### config.mk
export PLATFORM = asap7
export DESIGN_NAME = operand_regfile_flat
export DESIGN_NICKNAME = d
export VERILOG_FILES = /design/src/rtl/operand_mem_pkg.sv /design/src/rtl/operand_regfile_if.sv /design/src/rtl/operand_init_lfsr.sv /design/src/rtl/operand_regfile.sv /design/src/flat_wrapper.sv
export SDC_FILE = /design/constraint.sdc
export NUM_CORES = 1
export LEC_CHECK = 0
export ABC_CLOCK_PERIOD_IN_PS = 280
export BUFFER_PORTS_ARGS = -buffer_cell BUFx4_ASAP7_75t_R
export CORE_MARGIN = 2.5
export CORE_UTILIZATION = 44
export CORNER = BC
export CTS_CLUSTER_DIAMETER = 15
export DETAILED_ROUTE_END_ITERATION = 6
export GPL_TIMING_DRIVEN = 1
export SLEW_MARGIN = 10
export SYNTH_ARGS = -nofsm -noshare
export SYNTH_HDL_FRONTEND = slang
export SYNTH_SLANG_ARGS = --single-unit
### constraint.sdc
# times in ps, capacitances in fF
create_clock -name clk -period 280 [get_ports clk]
set_clock_uncertainty 5 [all_clocks]
set_input_delay 14 -clock clk [delete_from_list [all_inputs] [get_ports clk]]
set_output_delay 14 -clock clk [all_outputs]
set_load 10 [all_outputs]
### src/rtl/operand_mem_pkg.sv
// Shared constants for the operand register file: FSM encoding, LFSR
// polynomial/seed and init-mode codes, plus the LFSR next-state helper.
package operand_mem_pkg;

    // Sequencer state encoding
    localparam logic [0:0] S_INIT  = 1'b0;
    localparam logic [0:0] S_READY = 1'b1;

    // 16-bit Galois LFSR, right-shifting, taps applied when bit 0 falls out
    localparam logic [15:0] LFSR_POLY         = 16'hB400;
    localparam logic [15:0] INIT_SEED_DEFAULT = 16'hACE1;

    // Fill pattern selection
    localparam int INIT_ZERO = 0;
    localparam int INIT_LFSR = 1;

    function automatic logic [15:0] lfsr_next(input logic [15:0] state);
        return (state >> 1) ^ (state[0] ? LFSR_POLY : 16'h0000);
    endfunction

endpackage

### src/rtl/operand_regfile_if.sv
// Controller-side bus of the operand register file: init handshake,
// one write port and NUM_RD flattened read ports.
interface operand_regfile_if #(
    parameter int WIDTH  = 16,
    parameter int DEPTH  = 16,
    parameter int NUM_RD = 2
);
    localparam int AW = $clog2(DEPTH);

    logic                      init_req;
    logic                      init_busy;
    logic                      wr_en;
    logic [AW-1:0]             wr_addr;
    logic [WIDTH-1:0]          wr_data;
    logic [NUM_RD-1:0]         rd_en;
    logic [NUM_RD*AW-1:0]      rd_addr;
    logic [NUM_RD*WIDTH-1:0]   rd_data;
    logic [NUM_RD-1:0]         rd_valid;

    // Controller drives requests, sees data and status
    modport master (
        output init_req, wr_en, wr_addr, wr_data, rd_en, rd_addr,
        input  init_busy, rd_data, rd_valid
    );

    // Register file consumes requests, returns data and status
    modport slave (
        input  init_req, wr_en, wr_addr, wr_data, rd_en, rd_addr,
        output init_busy, rd_data, rd_valid
    );
endinterface

### src/rtl/operand_init_lfsr.sv
// 16-bit Galois LFSR used by the fill sequencer. Reset and load both
// return it to SEED; step advances one position.
module operand_init_lfsr
    import operand_mem_pkg::*;
#(
    parameter logic [15:0] SEED = INIT_SEED_DEFAULT
) (
    input  logic        clk,
    input  logic        rst_n,
    input  logic        i_load,
    input  logic        i_step,
    output logic [15:0] o_state
);

    logic [15:0] r_state;

    // Reseed on reset or load; otherwise advance when stepping
    always_ff @(posedge clk or negedge rst_n) begin
        if (!rst_n) begin
            r_state <= SEED;
        end else if (i_load) begin
            r_state <= SEED;
        end else if (i_step) begin
            r_state <= lfsr_next(r_state);
        end
    end

    assign o_state = r_state;

endmodule

### src/rtl/operand_regfile.sv
// Parametrised operand register file: NUM_RD registered read ports with
// write-first bypass, one write port, and a fill sequencer that sweeps
// the array with zeros or an LFSR pattern after reset or on init_req.
module operand_regfile
    import operand_mem_pkg::*;
#(
    parameter int          WIDTH     = 16,
    parameter int          DEPTH     = 16,
    parameter int          NUM_RD    = 2,
    parameter int          INIT_MODE = INIT_ZERO,
    parameter logic [15:0] INIT_SEED = INIT_SEED_DEFAULT
) (
    input  logic              clk,
    input  logic              rst_n,
    operand_regfile_if.slave  bus
);

    localparam int              AW        = $clog2(DEPTH);
    localparam logic [AW-1:0]   LAST_ADDR = AW'(DEPTH - 1);
    // One extra bit so DEPTH itself is representable for range checks
    localparam logic [AW:0]     DEPTH_W   = (AW + 1)'(DEPTH);

    logic [0:0]        r_state;
    logic [AW-1:0]     r_sweep_addr;
    logic [WIDTH-1:0]  r_mem [DEPTH];

    logic              w_busy;
    logic              w_ready;
    logic              w_restart;
    logic              w_accept;
    logic              w_sweep_last;
    logic              w_wr_in_range;
    logic              w_wr_accept;
    logic [15:0]       w_lfsr_state;
    logic [WIDTH-1:0]  w_lfsr_fill;
    logic [WIDTH-1:0]  w_fill_data;
    logic              w_mem_we;
    logic [AW-1:0]     w_mem_addr;
    logic [WIDTH-1:0]  w_mem_wdata;

    assign w_busy        = (r_state == S_INIT);
    assign w_ready       = (r_state == S_READY);
    // A restart request swallows every other request in its cycle
    assign w_restart     = w_ready && bus.init_req;
    assign w_accept      = w_ready && !bus.init_req;
    assign w_sweep_last  = (r_sweep_addr == LAST_ADDR);
    assign w_wr_in_range = ({1'b0, bus.wr_addr} < DEPTH_W);
    assign w_wr_accept   = w_accept && bus.wr_en && w_wr_in_range;

    assign bus.init_busy = w_busy;

    // Sequencer: sweep every entry once, then serve requests until init_req
    always_ff @(posedge clk or negedge rst_n) begin
        if (!rst_n) begin
            r_state      <= S_INIT;
            r_sweep_addr <= '0;
        end else begin
            case (r_state)
                S_INIT: begin
                    if (w_sweep_last) begin
                        r_state      <= S_READY;
                        r_sweep_addr <= '0;
                    end else begin
                        r_sweep_addr <= r_sweep_addr + 1'b1;
                    end
                end
                default: begin
                    if (bus.init_req) begin
                        r_state      <= S_INIT;
                        r_sweep_addr <= '0;
                    end
                end
            endcase
        end
    end

    operand_init_lfsr #(
        .SEED    (INIT_SEED)
    ) u_lfsr (
        .clk     (clk),
        .rst_n   (rst_n),
        .i_load  (w_restart),
        .i_step  (w_busy),
        .o_state (w_lfsr_state)
    );

    // Fit the 16-bit LFSR state to the data width
    generate
        if (WIDTH > 16) begin : g_fill_wide
            assign w_lfsr_fill = {{(WIDTH - 16){1'b0}}, w_lfsr_state};
        end else begin : g_fill_narrow
            assign w_lfsr_fill = w_lfsr_state[WIDTH-1:0];
        end
    endgenerate

    assign w_fill_data = (INIT_MODE == INIT_LFSR) ? w_lfsr_fill : '0;

    // Single physical write port shared by the sweep and the user
    always_comb begin
        w_mem_we    = w_wr_accept;
        w_mem_addr  = bus.wr_addr;
        w_mem_wdata = bus.wr_data;
        if (w_busy) begin
            w_mem_we    = 1'b1;
            w_mem_addr  = r_sweep_addr;
            w_mem_wdata = w_fill_data;
        end
    end

    // Storage array: no reset, contents defined by the sweep
    always_ff @(posedge clk) begin
        if (w_mem_we) begin
            r_mem[w_mem_addr] <= w_mem_wdata;
        end
    end

    // Per-port registered read with range check and write-first bypass
    generate
        for (genvar gi = 0; gi < NUM_RD; gi++) begin : g_rd
            logic [AW-1:0]    w_addr;
            logic             w_in_range;
            logic             w_hit;
            logic             w_take;
            logic [WIDTH-1:0] r_data;
            logic             r_valid;

            assign w_addr     = bus.rd_addr[gi*AW +: AW];
            assign w_in_range = ({1'b0, w_addr} < DEPTH_W);
            assign w_hit      = w_wr_accept && (bus.wr_addr == w_addr);
            assign w_take     = w_accept && bus.rd_en[gi];

            // Load data on an accepted request, hold it otherwise
            always_ff @(posedge clk or negedge rst_n) begin
                if (!rst_n) begin
                    r_data  <= '0;
                    r_valid <= 1'b0;
                end else begin
                    r_valid <= w_take;
                    if (w_take) begin
                        if (!w_in_range) begin
                            r_data <= '0;
                        end else if (w_hit) begin
                            r_data <= bus.wr_data;
                        end else begin
                            r_data <= r_mem[w_addr];
                        end
                    end
                end
            end

            assign bus.rd_data[gi*WIDTH +: WIDTH] = r_data;
            assign bus.rd_valid[gi]               = r_valid;
        end
    endgenerate

endmodule

### src/flat_wrapper.sv
// flat-port wrapper written by rule: the top's interface ports become plain ports
module operand_regfile_flat import operand_mem_pkg::*;
#(
    parameter int          WIDTH     = 16,
    parameter int          DEPTH     = 16,
    parameter int          NUM_RD    = 2,
    parameter int          INIT_MODE = INIT_ZERO,
    parameter logic [15:0] INIT_SEED = INIT_SEED_DEFAULT
)
  (clk, rst_n, bus_init_req, bus_wr_en, bus_wr_addr, bus_wr_data, bus_rd_en, bus_rd_addr, bus_init_busy, bus_rd_data, bus_rd_valid);
  operand_regfile_if #(.WIDTH(WIDTH), .DEPTH(DEPTH), .NUM_RD(NUM_RD)) bus_i ();
  input  logic clk;
  input  logic rst_n;
  input wire logic [$bits(bus_i.init_req)-1:0] bus_init_req;
  input wire logic [$bits(bus_i.wr_en)-1:0] bus_wr_en;
  input wire logic [$bits(bus_i.wr_addr)-1:0] bus_wr_addr;
  input wire logic [$bits(bus_i.wr_data)-1:0] bus_wr_data;
  input wire logic [$bits(bus_i.rd_en)-1:0] bus_rd_en;
  input wire logic [$bits(bus_i.rd_addr)-1:0] bus_rd_addr;
  output wire logic [$bits(bus_i.init_busy)-1:0] bus_init_busy;
  output wire logic [$bits(bus_i.rd_data)-1:0] bus_rd_data;
  output wire logic [$bits(bus_i.rd_valid)-1:0] bus_rd_valid;
  assign bus_i.init_req = bus_init_req;
  assign bus_i.wr_en = bus_wr_en;
  assign bus_i.wr_addr = bus_wr_addr;
  assign bus_i.wr_data = bus_wr_data;
  assign bus_i.rd_en = bus_rd_en;
  assign bus_i.rd_addr = bus_rd_addr;
  assign bus_init_busy = bus_i.init_busy;
  assign bus_rd_data = bus_i.rd_data;
  assign bus_rd_valid = bus_i.rd_valid;
  operand_regfile #(.WIDTH(WIDTH), .DEPTH(DEPTH), .NUM_RD(NUM_RD), .INIT_MODE(INIT_MODE), .INIT_SEED(INIT_SEED)) u_core (.clk(clk), .rst_n(rst_n), .bus(bus_i));
endmodule
==> metrics, run 1 <==
Final Max Tran Viols=0; power consumption=9.77 mW; Yosys cell types=44; setup violators final=0; largest cells by area after synthesis=DFFHQNx1 30%, NAND2x1 13%, OA211x2 11%, OA21x2 6.0%, DFFASRHQNx1 5.9%; wire per inst=2.97 um; gpl congestion=0.573; Final #Nets=2096; Post-DP Area=255 um2; outcome=finished, final reports clean; ys async rst share=13.2%; post-route design area=265 um2; data arrival time of the worst path=321 ps; Syn-to-layout area delta=6.24%; Initial Utilization=44.7%; largest net degree at the start of global routing=63; total gr overflow=0; most frequent cell after synthesis=NAND2x1; Final Hold Viols=0; WS Path Type=register to register; DR vias=18900; TritonCTS clock tree=done; Clock Root Buffer=BUFx8; Clk Latency, worst-skew pair=72 ps; Worst-Margin Slew=142 ps; sequential area share after synthesis=35.9%; final antenna-violating net count=0; Leakage=170 nW; FF+latch count, synth=295; Row Count=87; HP Class=input port to register; FMAX=3720 MHz; top_reg_cell synth=DFFHQNx1; Synth top area share=30.0%; Port Buffers=68; final period utilization=95.9%; Worst VDD drop=8220 uV; Syn Std Cell Area=249 um2; Die ar.=829 um2; power per standard cell area=36900 nW/um2; Synth area leader=DFFHQNx1; Mean Syn Cell Area=0.123 um2; H-Tree Depth=1; GR Util All Layers=9.28%; diode count=0; # fillers=2823; CTS sink count=295; CP Data Required Time=332 ps; CP startpoint kind=register; post-layout minimum cycle time=269 ps; share of cells above drive strength 1=37.1%; setup_tns=0 ps; drt pass-1 iters=4; total of max-cap violations=0; vias per inst=8.42; worst hold margin=4.35 ps; overall routed net length=6680 um; slew margin rel.=55.5%; Ports=69; DPL Wire Length=4410 um; DRC marker count from the first detailed-route iteration=499; DRC=0; number of buffers on the longest clock path=3; Horiz. Die Dim=28.8 um; endpoint class of the critical path=register; Mapped Cells=2019; core area=557 um2; YS warnings=1; DIE HEIGHT=28.8 um; vias in the first global route=16100; CTS clk-pin slew, worst paths=14 ps; first-pass GRT wire length=9720 um; RSZ-0062 raised after global routing=no; synth cell count leaders=356 x NAND2x1, 256 x DFFHQNx1, 245 x OA211x2, 208 x INVx1, 158 x AO21x1; crit path max fanout=26; CTS Buf Count=18
critical path, cell delays in order, from the launching register on:
cell         delay, ps
DFFASRHQNx1         46
BUFx6f              24
INVx5               18
AND2x4              26
AO32x1              38
BUFx3               32
NAND2x2             35
AO21x1              20
power breakdown:
| group | switching, mW | leakage [nW] | total (mW) | internal, mW |
|---|---|---|---|---|
| Sequential | 0.729 | 44.5 | 3.86 | 3.13 |
| Combinational | 2.34 | 119 | 4.64 | 2.30 |
| Clock | 0.610 | 6.90 | 1.27 | 0.661 |
| Total | 3.68 | 170 | 9.77 | 6.09 |
logic make-up after synthesis:
logic type | count (synthesis) | share of synthesized area, %
AND/OR/NAND/NOR | 674 | 24.6
AO/OA/AOI/OAI | 655 | 29.3
buffers and inverters | 389 | 9.84
flip-flops | 295 | 35.9
XOR/XNOR | 5 | 0.322
other | 1 | 0.0176
flip-flops by register name, indices dropped and copies added, names as in the netlist:
| name | cells |
|---|---|
| u_core.r_state | 1 |
| u_core.r_sweep_addr | 4 |
| u_core.g_rd.r_valid | 2 |
| u_core.g_rd.r_data | 32 |
| u_core.r_mem | 256 |
per-stage QoR:
stage / utilization [%] / setup slack (ps) / std cells
after floorplan: - / 16.2 / 2057
after global placement: 45.8 / 18.0 / 2186
after detailed placement: 45.8 / 17.6 / 2186
after CTS: 47.5 / 6.09 / 2247
after global routing: 47.5 / 7.55 / 2247
final: 47.5 / 11.4 / 2247
cell type report:
| class | count | area, um2 | area share [%] |
|---|---|---|---|
| Tap cell | 174 | 5.07 | 1.92 |
| Clock buffer | 27 | 6.53 | 2.47 |
| Timing Repair Buffer | 163 | 16.5 | 6.24 |
| Tie cell | 39 | 1.71 | 0.644 |
| Sequential cell | 295 | 89.4 | 33.8 |
| Multi-Input combinational cell | 1334 | 135 | 51.1 |
| Clock inverter | 4 | 0.948 | 0.358 |
| Inverter | 211 | 9.32 | 3.52 |
repair_timing:
action | in CTS | in global routing
endpoints found under the setup margin | 0 | 1
hold buffers | 30 | 0
hold endpoints to repair | 267 | 0
setup buffers | 0 | 0
resized for setup | 0 | 1
routing by layer:
layer  global-route usage, %  wire length [um]
M7                         0                 0
M6                         0                 0
M5                      1.13                84
M4                      2.02               715
M3                      17.9              3050
M2                      23.9              2830
final timing paths:
check | start | endpoint | slack, ps | depth (start not counted)
min reg2reg | u_core.r_mem[0][12] | u_core.r_mem[0][12] | 40 | 2
min | bus_init_req | u_core.r_sweep_addr[0] | 4 | 6
max | u_core.r_state | u_core.r_mem[12][10] | 11 | 7
min in group asynchronous | rst_n | u_core.g_rd[1].r_data[13] | 7 | 5
max reg2reg | u_core.r_state | u_core.r_mem[12][10] | 11 | 7
max in group asynchronous | rst_n | u_core.g_rd[1].r_data[6] | 221 | 5
layout by cell type, fill, tap and decap left out, drive strengths merged, types with 3 or more instances in the layout:
cell	count
OR3	22
AO32	6
OAI21	6
OA211	245
OR2	8
OA221	4
AND3	64
BUF	190
DFFHQN	256
AND2	95
DFFASRHQN	39
NAND2	365
NAND3	10
AO22	4
NOR2	76
INV	213
AOI221	20
XNOR2	3
OA33	22
TIEHI	39
AOI21	3
OR4	32
OA222	8
AO21	182
OA21	147
No activity file was read; power rests on OpenSTA's default activity.
==> inputs of run 2 (changes only) <==
Settings changed: HOLD_SLACK_MARGIN from default to 6.0.
==> run 2 against run 1 <==
Utilization up 0.22 points. Critical path depth up 1. Power hardly changed. Worst setup slack gained 1.6 ps. Sequential share of layout area down 0.16 points. Clock-buffer cell count unchanged. Wire length about the same. Combinational power about the same. Register-to-register slack improved by 2 ps. Via count decreased by 0.17%. First-iteration DRC count is 9.8% lower. Clock power about the same.
==> metrics, run 2 (same netlist as run 1, synthesis figures left out) <==
final antenna-violating net count=0; CTS Buf Count=18; outcome=finished, final reports clean; power per standard cell area=36800 nW/um2; number of buffers on the longest clock path=3; CP Data Required Time=332 ps; Top reg by flops=u_core.r_mem; vias in the first global route=16300; vias per inst=8.34; Port Buffers=68; Horiz. Die Dim=28.8 um; Ports=69; total gr overflow=0; Clk Latency, worst-skew pair=72 ps; endpoint class of the critical path=register; post-layout minimum cycle time=267 ps; crit path max fanout=26; HP Class=input port to asynchronous set/reset pin; CP startpoint kind=register; drt pass-1 iters=4; Clock Root Buffer=BUFx8; data arrival time of the worst path=319 ps; Die ar.=829 um2; CTS sink count=295; overall routed net length=6680 um; Final Hold Viols=0; core area=557 um2; WS Path Type=register to register; max FFs per register=256; # fillers=2827; Worst-Margin Slew=144 ps; fin worst setup slack=13.0 ps; RSZ-0062 raised after global routing=no; wire per inst=2.95 um; final period utilization=95.4%; most frequent cells in the layout=356 x NAND2x1, 256 x DFFHQNx1, 245 x OA211x2, 208 x INVx1, 158 x AO21x1; GR Util All Layers=9.30%; Post-DP Area=255 um2; H-Tree Depth=1; DPL Wire Length=4410 um; Syn-to-layout area delta=6.74%; slew margin rel.=55.1%; diode count=0; Initial Utilization=44.7%; first-pass GRT wire length=9750 um; Final #Nets=2113; area occupied by multi-input gates=135 um2; largest registers=u_core.r_mem x256, u_core.g_rd.r_data x32, u_core.r_sweep_addr x4; gpl congestion=0.573; setup violators final=0; TritonCTS clock tree=done; total of max-cap violations=0; largest net degree at the start of global routing=63; FMAX=3750 MHz; Leakage=171 nW; CTS clk-pin slew, worst paths=14 ps; Final Max Tran Viols=0; share of cells above drive strength 1=37.6%; setup_tns=0 ps; DRC marker count from the first detailed-route iteration=450; Place WS=17.6 ps; commonest non-fill, non-tap cell in the layout=NAND2x1; DRC=0; DIE HEIGHT=28.8 um; register area=89.4 um2; Post-CTS Setup Inserts=0; Row Count=87; post-route design area=266 um2; Worst VDD drop=8230 uV; DR vias=18900
-- run 2: layout make-up --
| type | count | share of cell area, % |
|---|---|---|
| flip-flops and latches | 295 | 33.6 |
| tie cells | 39 | 0.641 |
| well taps | 174 | 1.91 |
| clock buffers | 27 | 2.46 |
| inverters | 211 | 3.50 |
| multi-input cells | 1334 | 50.8 |
| repair buffers | 180 | 6.68 |
| clock inverters | 4 | 0.356 |
-- run 2: repair_timing --
action | CTS | global route
gates resized for setup | 0 | 1
setup endpoints to repair | 0 | 2
hold buffers | 47 | 0
endpoints found under the hold margin | 320 | 0
-- run 2: final timing paths --
check	startpoint	end	slack, ps	cells after the start
worst max-delay path	u_core.r_state	u_core.r_mem[15][2]	13	8
worst min-delay path	rst_n	u_core.g_rd[1].r_data[13]	7	5
worst max register to register	u_core.r_state	u_core.r_mem[15][2]	13	8
worst min register to register	u_core.r_mem[0][12]	u_core.r_mem[0][12]	40	2
max in group asynchronous	rst_n	u_core.g_rd[1].r_data[9]	220	5
min in group clk	bus_wr_addr[3]	u_core.r_mem[0][9]	9	5
-- run 2: power by group --
part	switching (mW)	internal (mW)	total, mW
Combinational	2.34	2.31	4.65
Sequential	0.729	3.13	3.86
Clock	0.609	0.661	1.27
-- run 2: worst max-delay path, stage by stage, from the launching register on --
cell	delay [ps]
DFFASRHQNx1	46
BUFx6f	25
INVx5	20
AND4x1	30
OA22x2	32
NAND2x2	29
BUFx6f	27
NAND2x1	10
OA21x2	17
-- run 2: metrics by stage --
step	cells	util (%)	hold WS [ps]	total power, mW
2_1_floorplan	2057	-	-7.90	7.76
5_1_grt	2264	47.8	7.27	10.1
3_5_place_dp	2186	45.8	21.7	8.50
4_1_cts	2264	47.8	6.23	9.78
3_3_place_gp	2186	45.8	21.3	8.47
6_report	2264	47.8	7.26	9.78
-- run 2: routing by layer --
| layer | wire length, um | global-route usage [%] |
|---|---|---|
| M3 | 3050 | 18.0 |
| M5 | 83 | 1.13 |
| M4 | 714 | 2.02 |
| M7 | 0 | 0 |
| M2 | 2840 | 23.9 |
| M6 | 0 | 0 |
==> inputs of run 3 (changes only) <==
Settings changed: REMOVE_ABC_BUFFERS from default to 1.
==> run 3 against run 2 <==
Hold slack better by 2.0 ps. Critical path depth is 1 lower. Design area hardly changed. Critical endpoint is now u_core.g_rd[0].r_data[13]. Flip-flop and latch count stayed put. Clock power is 7% higher. Combinational power hardly changed. Die area stayed put. Register-to-register slack hardly changed. Via count is 1.4% higher. First-iteration DRC count is 34% higher.
==> metrics, run 3 (same netlist as run 1, synthesis figures left out) <==
largest net degree at the start of global routing=49; most frequent cells in the layout=356 x NAND2x1, 256 x DFFHQNx1, 245 x OA211x2, 208 x INVx1, 157 x AO21x1; Row Count=87; Worst Setup EP=u_core.g_rd[0].r_data[13]; slowest stage delay, CP=43 ps; overall routed net length=6920 um; Clock Root Buffer=BUFx8; Top reg by flops=u_core.r_mem; Worst-Margin Slew=179 ps; CTS sink count=295; outcome=finished, final reports clean; crit path max fanout=16; Clk Latency, worst-skew pair=69 ps; slew margin rel.=44.2%; Final Hold Viols=0; drt pass-1 iters=4; CTS Buf Count=18; number of buffers on the longest clock path=3; WS Path Type=register to register; DIE HEIGHT=28.8 um; CP Buf/Inv Count=2; vias in the first global route=16400; setup violators final=0; Worst Reg-to-Reg Cells=7; CP startpoint kind=register; crit-path leading delay family=simple AND/OR/NAND/NOR gates; Syn-to-layout area delta=6.83%; DRC marker count from the first detailed-route iteration=602; vias per inst=8.44; endpoint class of the critical path=register; critical-path cell list=BUFx6f, BUFx3, AND2x2, OR3x1, AO21x1, OR3x2, OA221x2; Port Buffers=68; DR vias=19100; Worst VDD drop=9160 uV; first-pass GRT wire length=9960 um; largest registers=u_core.r_mem x256, u_core.g_rd.r_data x32, u_core.r_sweep_addr x4; CP Launch Point=u_core.r_state; commonest non-fill, non-tap cell in the layout=NAND2x1; CTS clk-pin slew, worst paths=14 ps; Place WS=-4.16 ps; Final #Nets=2117; RSZ-0062 raised after global routing=no; max FFs per register=256; Horiz. Die Dim=28.8 um; Slowest-stage cell, CP=OR3x2; final antenna-violating net count=0; diode count=0; power per standard cell area=37100 nW/um2; total of max-cap violations=0; internal reg-to-reg setup slack=14 ps; DRC=0; CP Data Required Time=334 ps; FF-to-FF End=u_core.g_rd[0].r_data[13]; post-layout minimum cycle time=266 ps; wire per inst=3.05 um; DPL Wire Length=4420 um; worst reg2reg startpoint=u_core.r_state; data arrival time of the worst path=320 ps; HP Class=input port to register; WP depth=7; core area=557 um2; share of cells above drive strength 1=37.8%; Final Max Tran Viols=0; TritonCTS clock tree=done; total gr overflow=0; FMAX=3760 MHz; final period utilization=94.9%; Initial Utilization=44.7%; Ports=69; fin worst setup slack=14.2 ps; power consumption=9.87 mW; Die ar.=829 um2; Leakage=171 nW; H-Tree Depth=1; GR Util All Layers=9.58%; gpl congestion=0.570
[run 3: cell types whose count changed in the layout (fill, tap and decap cells not counted), moves of 2 or more]
| cell | change |
|---|---|
| BUFx2 | -2 |
| BUFx3 | +8 |
| BUFx4f | +4 |
| BUFx6f | -3 |
[run 3: routing by layer]
layer	wire length (um)	share of wire, %	GRT usage, %	up-vias
M7	0	0	0	-
M6	0	0	0	0
M5	119	1.7	1.25	0
M4	731	11	2.18	95
M3	3310	48	19.6	1220
M2	2760	40	23.2	10800
M1	-	-	-	6992
[run 3: stage by stage]
| step | hold WS [ps] | setup TNS, ps | util (%) | cell area (um2) | std cells |
|---|---|---|---|---|---|
| 6_report | 9.27 | 0 | 47.8 | 266 | 2269 |
| 5_1_grt | 7.29 | 0 | 47.8 | 266 | 2269 |
| 4_1_cts | 6.08 | 0 | 47.7 | 266 | 2266 |
| 3_5_place_dp | 24.7 | -13.4 | 45.7 | 255 | 2188 |
| 2_1_floorplan | -7.90 | -21873 | - | 236 | 1879 |
| 3_3_place_gp | 24.2 | -0.113 | 45.7 | 255 | 2188 |
[run 3: what timing repair did]
item	4_1_cts	5_1_grt
resized for setup	1	1
endpoints found under the hold margin	329	0
setup buffers	0	3
hold buffers	46	0
setup endpoints to repair	4	14
[run 3: worst reg2reg max path, stage by stage, from the launching register on]
cell         delay, ps
DFFASRHQNx1         43
BUFx6f              19
BUFx3               26
AND2x2              30
OR3x1               25
AO21x1              19
OR3x2               43
OA221x2             46
[run 3: worst min path at each step]
| stage | start | to | slack (ps) | depth (start not counted) |
|---|---|---|---|---|
| 2_1_floorplan | rst_n | u_core.g_rd[0].r_data[0] | -8 | 0 |
| 3_3_place_gp | rst_n | u_core.g_rd[1].r_data[10] | 24 | 1 |
| 3_5_place_dp | bus_init_req | u_core.r_state | 25 | 2 |
| 4_1_cts | bus_wr_data[9] | u_core.r_mem[3][9] | 6 | 4 |
| 6_report | bus_rd_en[0] | u_core.g_rd[0].r_data[15] | 9 | 5 |
| 5_1_grt | bus_rd_en[0] | u_core.g_rd[0].r_data[11] | 7 | 5 |
[run 3: report_power, final]
| part | leakage (nW) | switching (mW) | internal, mW |
|---|---|---|---|
| Sequential | 44.5 | 0.737 | 3.13 |
| Clock | 7.56 | 0.601 | 0.757 |
| Combinational | 119 | 2.35 | 2.30 |
[run 3: cell type report]
cell class                 count  area (um2)
tap                          174        5.07
sequential                   295        89.4
tie                           39        1.71
timing repair buffer         184        17.7
inverter                     211        9.32
clock buffer                  31        7.67
clock inverter                 1       0.117
fill                        2858         291
multi-input combinational   1334         135
